===== config.mk =====
export PLATFORM = asap7
export DESIGN_NAME = secded_stream_decoder
export DESIGN_NICKNAME = d
export VERILOG_FILES = /design/src/rtl/secded_stream_decoder.sv
export SDC_FILE = /design/constraint.sdc
export NUM_CORES = 1
export LEC_CHECK = 0
export BUFFER_PORTS_ARGS = -buffer_cell BUFx2_ASAP7_75t_R
export CORE_AREA = 1 1 9.6 9.8
export CORNER = TC
export CTS_CLUSTER_SIZE = 14
export DETAILED_ROUTE_END_ITERATION = 10
export DIE_AREA = 0 0 10.6 10.8
export GPL_ROUTABILITY_DRIVEN = 0
export PLACE_DENSITY = 0.81
export SLEW_MARGIN = 10
export SYNTH_ARGS = -nofsm -noshare
export SYNTH_HDL_FRONTEND = slang
export SYNTH_SLANG_ARGS = --single-unit

===== constraint.sdc =====
# times in ps, capacitances in fF
create_clock -name clk -period 330 [get_ports clk]
set_input_delay 66 -clock clk [delete_from_list [all_inputs] [get_ports clk]]
set_output_delay 66 -clock clk [all_outputs]
set_load 2 [all_outputs]

===== src/rtl/secded_stream_decoder.sv =====
// ---------------------------------------------------------------------------
// secded_stream_decoder
//
// Pipelined SECDED (extended Hamming) decoder with a valid/ready stream
// interface, a registered syndrome and saturating error-event counters.
// It sits on the receive side of a memory or link path.
//
// Parameters
//   DATA_W  number of data bits (1..57)
//   CNT_W   width of each error counter
//   P       number of Hamming check bits (derived)
//   CW      codeword width, DATA_W + P + 1 (derived)
//
// Ports
//   clk                rising-edge clock
//   rstn               asynchronous active-low reset
//   in_valid/in_ready  input handshake for code_in
//   code_in            bit i (i < CW-1) is Hamming position i+1,
//                      bit CW-1 is the overall even-parity bit
//   out_valid/out_ready output handshake for the decoded result
//   data_out           data bits from the non-power-of-two positions,
//                      ascending position -> ascending bit index
//   syndrome_out       Hamming syndrome of the delivered word
//   err_correctable    single-bit error found and corrected
//   err_uncorrectable  double or out-of-range error found
//   cnt_clr            synchronous clear of both counters
//   cnt_corr           saturating count of delivered correctable words
//   cnt_uncorr         saturating count of delivered uncorrectable words
//
// Handshake: a word moves across an interface on a rising clock edge where
// valid and ready are both 1. Once a valid is raised, the payload beside it
// holds steady until that transfer happens; ready may depend combinationally
// on the downstream ready (in_ready follows out_ready).
// ---------------------------------------------------------------------------
module secded_stream_decoder #(
    parameter  int DATA_W = 4,
    parameter  int CNT_W  = 16,
    // Smallest P with 2^P >= DATA_W + P + 1, over the legal DATA_W range.
    localparam int P      = (DATA_W <= 1)  ? 2 :
                            (DATA_W <= 4)  ? 3 :
                            (DATA_W <= 11) ? 4 :
                            (DATA_W <= 26) ? 5 : 6,
    localparam int CW     = DATA_W + P + 1
) (
    input  logic              clk,
    input  logic              rstn,
    input  logic              in_valid,
    output logic              in_ready,
    input  logic [CW-1:0]     code_in,
    output logic              out_valid,
    input  logic              out_ready,
    output logic [DATA_W-1:0] data_out,
    output logic [P-1:0]      syndrome_out,
    output logic              err_correctable,
    output logic              err_uncorrectable,
    input  logic              cnt_clr,
    output logic [CNT_W-1:0]  cnt_corr,
    output logic [CNT_W-1:0]  cnt_uncorr
);

    localparam logic [CNT_W-1:0] CNT_MAX = {CNT_W{1'b1}};

    // ---------------- stage control ----------------
    logic s1_valid;
    logic s2_valid;
    logic s1_load;
    logic s2_load;

    assign s2_load  = !s2_valid || out_ready;
    assign s1_load  = !s1_valid || s2_load;
    assign in_ready = !s1_valid || !s2_valid || out_ready;

    // ---------------- syndrome / overall parity of the input ----------------
    logic [P-1:0] syn_c;
    logic         op_c;

    always_comb begin
        syn_c = '0;
        for (int k = 0; k < P; k++) begin
            for (int i = 0; i < CW - 1; i++) begin
                if ((((i + 1) >> k) & 1) == 1) begin
                    syn_c[k] = syn_c[k] ^ code_in[i];
                end
            end
        end
        op_c = ^code_in;
    end

    // ---------------- stage 1 registers ----------------
    // The overall-parity bit carries no data, so only the Hamming positions
    // are kept; its contribution already lives in s1_op.
    logic [CW-2:0] s1_code;
    logic [P-1:0]  s1_syn;
    logic          s1_op;

    always_ff @(posedge clk or negedge rstn) begin
        if (!rstn) begin
            s1_valid <= 1'b0;
            s1_code  <= '0;
            s1_syn   <= '0;
            s1_op    <= 1'b0;
        end else if (s1_load) begin
            s1_valid <= in_valid;
            if (in_valid) begin
                s1_code <= code_in[CW-2:0];
                s1_syn  <= syn_c;
                s1_op   <= op_c;
            end
        end
    end

    // ---------------- correction and extraction ----------------
    logic [CW-2:0]     flip_c;
    logic [CW-2:0]     fixed_c;
    logic [DATA_W-1:0] data_c;
    logic              in_range_c;
    logic              corr_c;
    logic              uncorr_c;

    always_comb begin
        int j;
        j = 0;
        // A syndrome beyond the last position can only occur in shortened
        // codes and points at a bit that does not exist.
        in_range_c = int'(s1_syn) <= CW - 1;
        flip_c     = '0;
        for (int i = 0; i < CW - 1; i++) begin
            flip_c[i] = s1_op && (int'(s1_syn) == i + 1);
        end
        fixed_c = s1_code ^ flip_c;
        data_c  = '0;
        for (int i = 0; i < CW - 1; i++) begin
            // Position i+1 is a data position unless it is a power of two.
            if (((i + 1) & i) != 0) begin
                if (j < DATA_W) begin
                    data_c[j] = fixed_c[i];
                end
                j = j + 1;
            end
        end
        corr_c   = s1_op && in_range_c;
        uncorr_c = s1_op ? !in_range_c : (s1_syn != '0);
    end

    // ---------------- stage 2 registers (outputs) ----------------
    always_ff @(posedge clk or negedge rstn) begin
        if (!rstn) begin
            s2_valid          <= 1'b0;
            data_out          <= '0;
            syndrome_out      <= '0;
            err_correctable   <= 1'b0;
            err_uncorrectable <= 1'b0;
        end else if (s2_load) begin
            s2_valid <= s1_valid;
            if (s1_valid) begin
                data_out          <= data_c;
                syndrome_out      <= s1_syn;
                err_correctable   <= corr_c;
                err_uncorrectable <= uncorr_c;
            end
        end
    end

    assign out_valid = s2_valid;

    // ---------------- error-event counters ----------------
    logic out_fire;
    assign out_fire = s2_valid && out_ready;

    always_ff @(posedge clk or negedge rstn) begin
        if (!rstn) begin
            cnt_corr   <= '0;
            cnt_uncorr <= '0;
        end else if (cnt_clr) begin
            cnt_corr   <= '0;
            cnt_uncorr <= '0;
        end else if (out_fire) begin
            if (err_correctable && cnt_corr != CNT_MAX) begin
                cnt_corr <= cnt_corr + CNT_W'(1);
            end
            if (err_uncorrectable && cnt_uncorr != CNT_MAX) begin
                cnt_uncorr <= cnt_uncorr + CNT_W'(1);
            end
        end
    end

endmodule

==> impl_metrics.json, run 1 <==
{
  "outcome": "completed",
  "grt_max_degree": 52,
  "synth_cell_types": 31,
  "syn_area_um2": 40.9,
  "viasPerCell": 6.21,
  "maxCapViolations": 0,
  "crit_path_max_fanout": 7,
  "yosys_warnings": 1,
  "grt.total_usage_pct": 7.91,
  "start_util_pct": 55.5,
  "min_period_ps": 306,
  "die_area_um2": 114,
  "hpwl_um": 566,
  "cts_hold_buf": 0,
  "cts_setup_buffers": 0,
  "diodes": 0,
  "startpoint_type": "register",
  "fillers": 407,
  "die_width_um": 10.6,
  "clkTransAtPathRegs_ps": 45,
  "fin_tns_setup_ps": 0,
  "cts_buffers": 5,
  "ctsRootBufferMaster": "BUFx2",
  "gr-total-overflow": 0,
  "irDropWorstVdd_mv": 1.95,
  "clock_latency_ps": 57,
  "async_flop_share_pct": 100,
  "die_height_um": 10.8,
  "crit_type": "reg -> out",
  "cts_tree": "built",
  "floorplan.rows": 32,
  "setup_viol": 0,
  "clock_tree.buffer_depth": 2,
  "dpl.cell_count": 454,
  "dr_wl_m4_um": 81,
  "fin_util_pct": 67.8,
  "fin_skew_ps": 6.25,
  "p_leak_nw": 36.1,
  "synth_seq_cells": 51,
  "m2_length_um": 252,
  "layout.nets": 410,
  "ant_nets": 0,
  "end_kind": "primary output",
  "yosysMostFrequentCell": "INVx1",
  "wl_m3_um": 358,
  "fin_cells": 461,
  "pwr_density_cell_nw_per_um2": 7490,
  "core_um2": 73.7,
  "crit_arrival_ps": 240,
  "grt_pass1_wl_mm": 1.16,
  "ys.flop_type": "DFFASRHQNx1",
  "cts_sinks": 51,
  "worst_pin_slew_ps": 229,
  "wl_um": 725,
  "rsz0062_at_grt": "no",
  "placed_cell_area_um2": 49.2,
  "top_layer": "M5",
  "synth_largest_area_cell": "DFFASRHQNx1",
  "first_pass_iters": 3,
  "io_pins": 56,
  "syn_to_final_growth_pct": 22.1,
  "timing_hold_violations_final": 0,
  "port_buffers": 55,
  "drive_gt1_share_pct": 35.5,
  "h-tree-depth": 2,
  "slew_viol_final": 0,
  "synth_common_cells": "INVx1, DFFASRHQNx1, AO21x1, XNOR2x2",
  "wl_per_cell_um": 1.57,
  "period_share_pct": 92.7,
  "synth_area_leaders": "DFFASRHQNx1, XNOR2x2, INVx1, AO21x1, OA21x2",
  "required_ps": 264,
  "syn_inst": 283,
  "design_area_um2": 50.0,
  "hold_path_class": "in -> reg",
  "drtIter0Drc": 76,
  "ys_seq_area_share_pct": 47.2,
  "syn_avg_cell_area_um2": 0.145,
  "max_slew_margin_pct": 28.5,
  "post_cts_resized": 0,
  "vias": 2862,
  "grt_pass1_vias": 2601,
  "clock.fmax_ghz": 3.27,
  "drc": 0,
  "synth_top_cell_area_share_pct": 47.2,
  "r2r_setup_slack_ps": 28
}
[worst max-delay path: stages (launching register included)]
cell	delay, ps
DFFASRHQNx1	91
OR3x1	57
BUFx2	34
[path summary, 6_finish.rpt]
| check | from | endpoint | cells after the start |
|---|---|---|---|
| worst max register to register | cnt_uncorr[11] | cnt_uncorr[3] | 5 |
| worst max-delay path | s1_valid | in_ready | 2 |
| min in group asynchronous | rstn | cnt_uncorr[12] | 1 |
| worst min-delay path | code_in[2] | s1_code[2] | 2 |
| max in group asynchronous | rstn | cnt_corr[10] | 1 |
| worst min register to register | cnt_uncorr[15] | cnt_uncorr[15] | 1 |
[cell families (layout without fill, tap and decap cells)]
family | Yosys count | in the layout | synth area share, %
AO/OA/AOI/OAI | 60 | 60 | 16.2
other | 1 | 51 | 0.107
flip-flops | 51 | 51 | 47.2
XOR/XNOR | 22 | 22 | 8.62
AND/OR/NAND/NOR | 89 | 89 | 20.7
buffers and inverters | 60 | 124 | 7.16
[cell type report]
type,instances,area [µm²],area share (%)
Inverter,53,2.33,4.67
Timing Repair Buffer,64,4.86,9.71
Clock buffer,7,0.744,1.49
Sequential cell,51,19.3,38.7
Tie cell,51,2.23,4.46
Multi-Input combinational cell,171,18.6,37.3
Tap cell,64,1.87,3.73
[per-layer routing]
| layer | track usage (%) | vias to the layer above |
|---|---|---|
| M1 | - | 1115 |
| M2 | 16.6 | 1540 |
| M3 | 16.3 | 172 |
| M4 | 3.03 | 35 |
| M5 | 2.83 | 0 |
| M6 | 0 | 0 |
| M7 | 0 | - |
[metrics by stage]
step	total power, mW	setup slack [ps]	hold slack, ps
floorplan	0.256	44.5	44.8
global placement	0.286	40.7	61.4
detailed placement	0.287	36.0	61.1
CTS	0.377	24.3	21.5
global route	0.388	14.6	18.8
finish	0.375	24.1	21.7
[layout by cell type, fill, tap and decap left out, drive strengths merged]
| master | n |
|---|---|
| AOI211 | 2 |
| OR5 | 3 |
| OR3 | 15 |
| OA211 | 10 |
| AO21 | 19 |
| NOR2 | 13 |
| AOI21 | 2 |
| NAND2 | 7 |
| INV | 53 |
| OAI22 | 1 |
| AND5 | 1 |
| XOR2 | 6 |
| BUF | 71 |
| AND4 | 1 |
| OR2 | 7 |
| XNOR2 | 16 |
| OR4 | 15 |
| AND3 | 14 |
| AND2 | 12 |
| OA21 | 15 |
| NAND3 | 1 |
| OAI21 | 8 |
| TIEHI | 51 |
| DFFASRHQN | 51 |
| AOI221 | 3 |
[sequential cells by signal, indices dropped and copies added (netlist names)]
name / cells
cnt_corr: 16
cnt_uncorr: 16
data_out: 4
s1_code: 4
s1_syn: 3
syndrome_out: 3
corr_c: 1
err_correctable: 1
err_uncorrectable: 1
out_valid: 1
s1_valid: 1
[power breakdown]
group	total [mW]	internal (mW)	switching [mW]
clock network	0.0928	0.0384	0.0544
logic	0.121	0.0609	0.0598
registers	0.161	0.147	0.0140
total	0.375	0.246	0.128
Note: power is estimated with default switching activity, not from simulation.
==> run 2, diff against run 1 <==
Settings changed: ABC_AREA from default to 1, CORE_AREA 1 1 9.6 9.8 to 1 1 10.4 10.6, DIE_AREA 0 0 10.6 10.8 to 0 0 11.4 11.6.
==> impl_metrics.json, run 2 <==
{
  "design_area_um2": 59.3,
  "worst_pin_slew_ps": 245,
  "async_flop_share_pct": 100,
  "die_height_um": 11.6,
  "cts_sinks": 51,
  "timing_hold_violations_final": 0,
  "required_ps": 375,
  "wl_um": 851,
  "cts_hold_buf": 0,
  "cp_common_cell": "NOR2x2",
  "ys.flop_type": "DFFASRHQNx1",
  "critPathMaxStageDelay_ps": 85,
  "drtIter0Drc": 48,
  "port_buffers": 55,
  "synth_cell_types": 26,
  "yosys_warnings": 1,
  "crit_type": "reg -> reg",
  "synth_largest_area_cell": "DFFASRHQNx1",
  "diodes": 0,
  "wl_per_cell_um": 1.52,
  "ys_seq_area_share_pct": 38.6,
  "mostFrequentLayoutCell": "NOR2x1",
  "crit_path_max_fanout": 9,
  "first_pass_iters": 3,
  "drc": 0,
  "h-tree-depth": 2,
  "syn_area_um2": 50.1,
  "startpoint_type": "register",
  "outcome": "completed",
  "layout.nets": 502,
  "grt_max_degree": 52,
  "yosysMostFrequentCell": "NOR2x1",
  "reg_top3": "cnt_corr: 16 flops, cnt_uncorr: 16 flops",
  "start_util_pct": 56.7,
  "pwr_density_cell_nw_per_um2": 6660,
  "cts_buffers": 5,
  "fin_tns_setup_ps": 0,
  "die_width_um": 11.4,
  "drive_gt1_share_pct": 26.6,
  "cpMaxStageDelayCell": "DFFASRHQNx1",
  "syn_avg_cell_area_um2": 0.133,
  "p_leak_nw": 41.1,
  "cts_setup_buffers": 0,
  "grt_pass1_wl_mm": 1.46,
  "crit_arrival_ps": 353,
  "min_period_ps": 308,
  "gr-total-overflow": 0,
  "syn_inst": 375,
  "slew_viol_final": 0,
  "irDropWorstVdd_mv": 2.93,
  "hpwl_um": 675,
  "period_share_pct": 93.4,
  "grt.total_usage_pct": 8.23,
  "placed_cell_area_um2": 58.6,
  "post_cts_resized": 0,
  "synth_area_leaders": "DFFASRHQNx1, NOR2x1, NAND2x1, XOR2x2, AOI21x1",
  "ctsRootBufferMaster": "BUFx2",
  "syn_to_final_growth_pct": 18.5,
  "grt_pass1_vias": 3252,
  "vias": 3391,
  "fin_ws_ps": 21.7,
  "viasPerCell": 6.07,
  "max_slew_margin_pct": 23.3,
  "floorplan.rows": 35,
  "clock.fmax_ghz": 3.24,
  "maxCapViolations": 0,
  "cts_tree": "built",
  "critical_path.cell_chain": "NOR2x2 > NAND2x2 > NOR2x2 > AOI21x1 > BUFx6f > XOR2x2 > NOR2x1",
  "end_kind": "register",
  "fin_skew_ps": 6.10,
  "core_um2": 88.3,
  "clkTransAtPathRegs_ps": 44,
  "clock_tree.buffer_depth": 2,
  "hold_path_class": "in -> reg",
  "io_pins": 56,
  "clock_latency_ps": 58,
  "synth_seq_cells": 51,
  "fin_util_pct": 67.2,
  "ant_nets": 0,
  "layout_common_cells": "NOR2x1, BUFx2, INVx1",
  "synth_common_cells": "NOR2x1, INVx1, NAND2x1, DFFASRHQNx1, XOR2x2",
  "synth_top_cell_area_share_pct": 38.6,
  "rsz0062_at_grt": "no",
  "die_area_um2": 132,
  "setup_viol": 0,
  "dp_slack_ps": 23.1
}
## run 2: changes by cell type after synthesis, sizes merged, moves of 9 or more
cell   previous run  this run
XNOR2            16         3
AND3             14         3
NAND2             7        55
AOI21             2        21
OA211            10         0
XOR2              6        28
OAI21             8        17
OR4              15         4
OA21             15         2
NOR2             13        76
OR3              15         2
## run 2: critical path, delay by kind of cell, from the launching register on
family	cells	cell delay, ps
simple gates	4	91
flops	1	85
compound gates	1	49
buf+inv	1	37
xor+xnor	1	30
## run 2: layout make-up
| class | instances | area [µm²] |
|---|---|---|
| clock buffer | 7 | 0.744 |
| fill | 501 | 29.0 |
| inverter | 58 | 2.60 |
| multi-input combinational | 258 | 27.4 |
| sequential | 51 | 19.3 |
| tap | 70 | 2.04 |
| tie | 51 | 2.23 |
| timing repair buffer | 64 | 4.97 |
## run 2: metal layers
layer / track usage (%) / up-vias / wire length, µm
M2: 17.9 / 1878 / 312
M5: 2.43 / 0 / 32
M4: 2.28 / 40 / 64
M1: - / 1324 / -
M7: 0 / - / 0
M3: 17.5 / 149 / 442
M6: 0 / 0 / 0
## run 2: cell families (layout without fill, tap and decap cells)
| group | count (synthesis) | count (layout) | share of synthesized area (%) |
|---|---|---|---|
| compound gates | 66 | 66 | 14.2 |
| buf+inv | 65 | 129 | 6.52 |
| other cells | 1 | 51 | 0.0874 |
| xor+xnor | 31 | 31 | 9.93 |
| flops | 51 | 51 | 38.6 |
| simple gates | 161 | 161 | 30.6 |
## run 2: per-stage QoR
stage	std cells	hold slack (ps)	power, mW
after global routing	559	14.8	0.408
final	559	18.5	0.395
after global placement	552	58.4	0.304
after CTS	559	17.3	0.396
after detailed placement	552	58.1	0.305
after floorplan	425	44.8	0.273
## run 2: worst paths after layout
| check | start | end | slack, ps | cells past startpoint |
|---|---|---|---|---|
| min in group asynchronous | rstn | cnt_corr[0] | 38 | 1 |
| worst min-delay path | out_ready | out_valid | 19 | 2 |
| worst min register to register | s1_valid | out_valid | 56 | 1 |
| worst max register to register | cnt_uncorr[0] | cnt_uncorr[0] | 22 | 7 |
| max in group asynchronous | rstn | data_out[1] | 229 | 1 |
| worst max-delay path | cnt_uncorr[0] | cnt_uncorr[0] | 22 | 7 |
## run 2: power breakdown
group / switching [mW] / total, mW / internal (mW)
Combinational: 0.0738 / 0.134 / 0.0599
Clock: 0.0563 / 0.0947 / 0.0384
Sequential: 0.0199 / 0.166 / 0.147
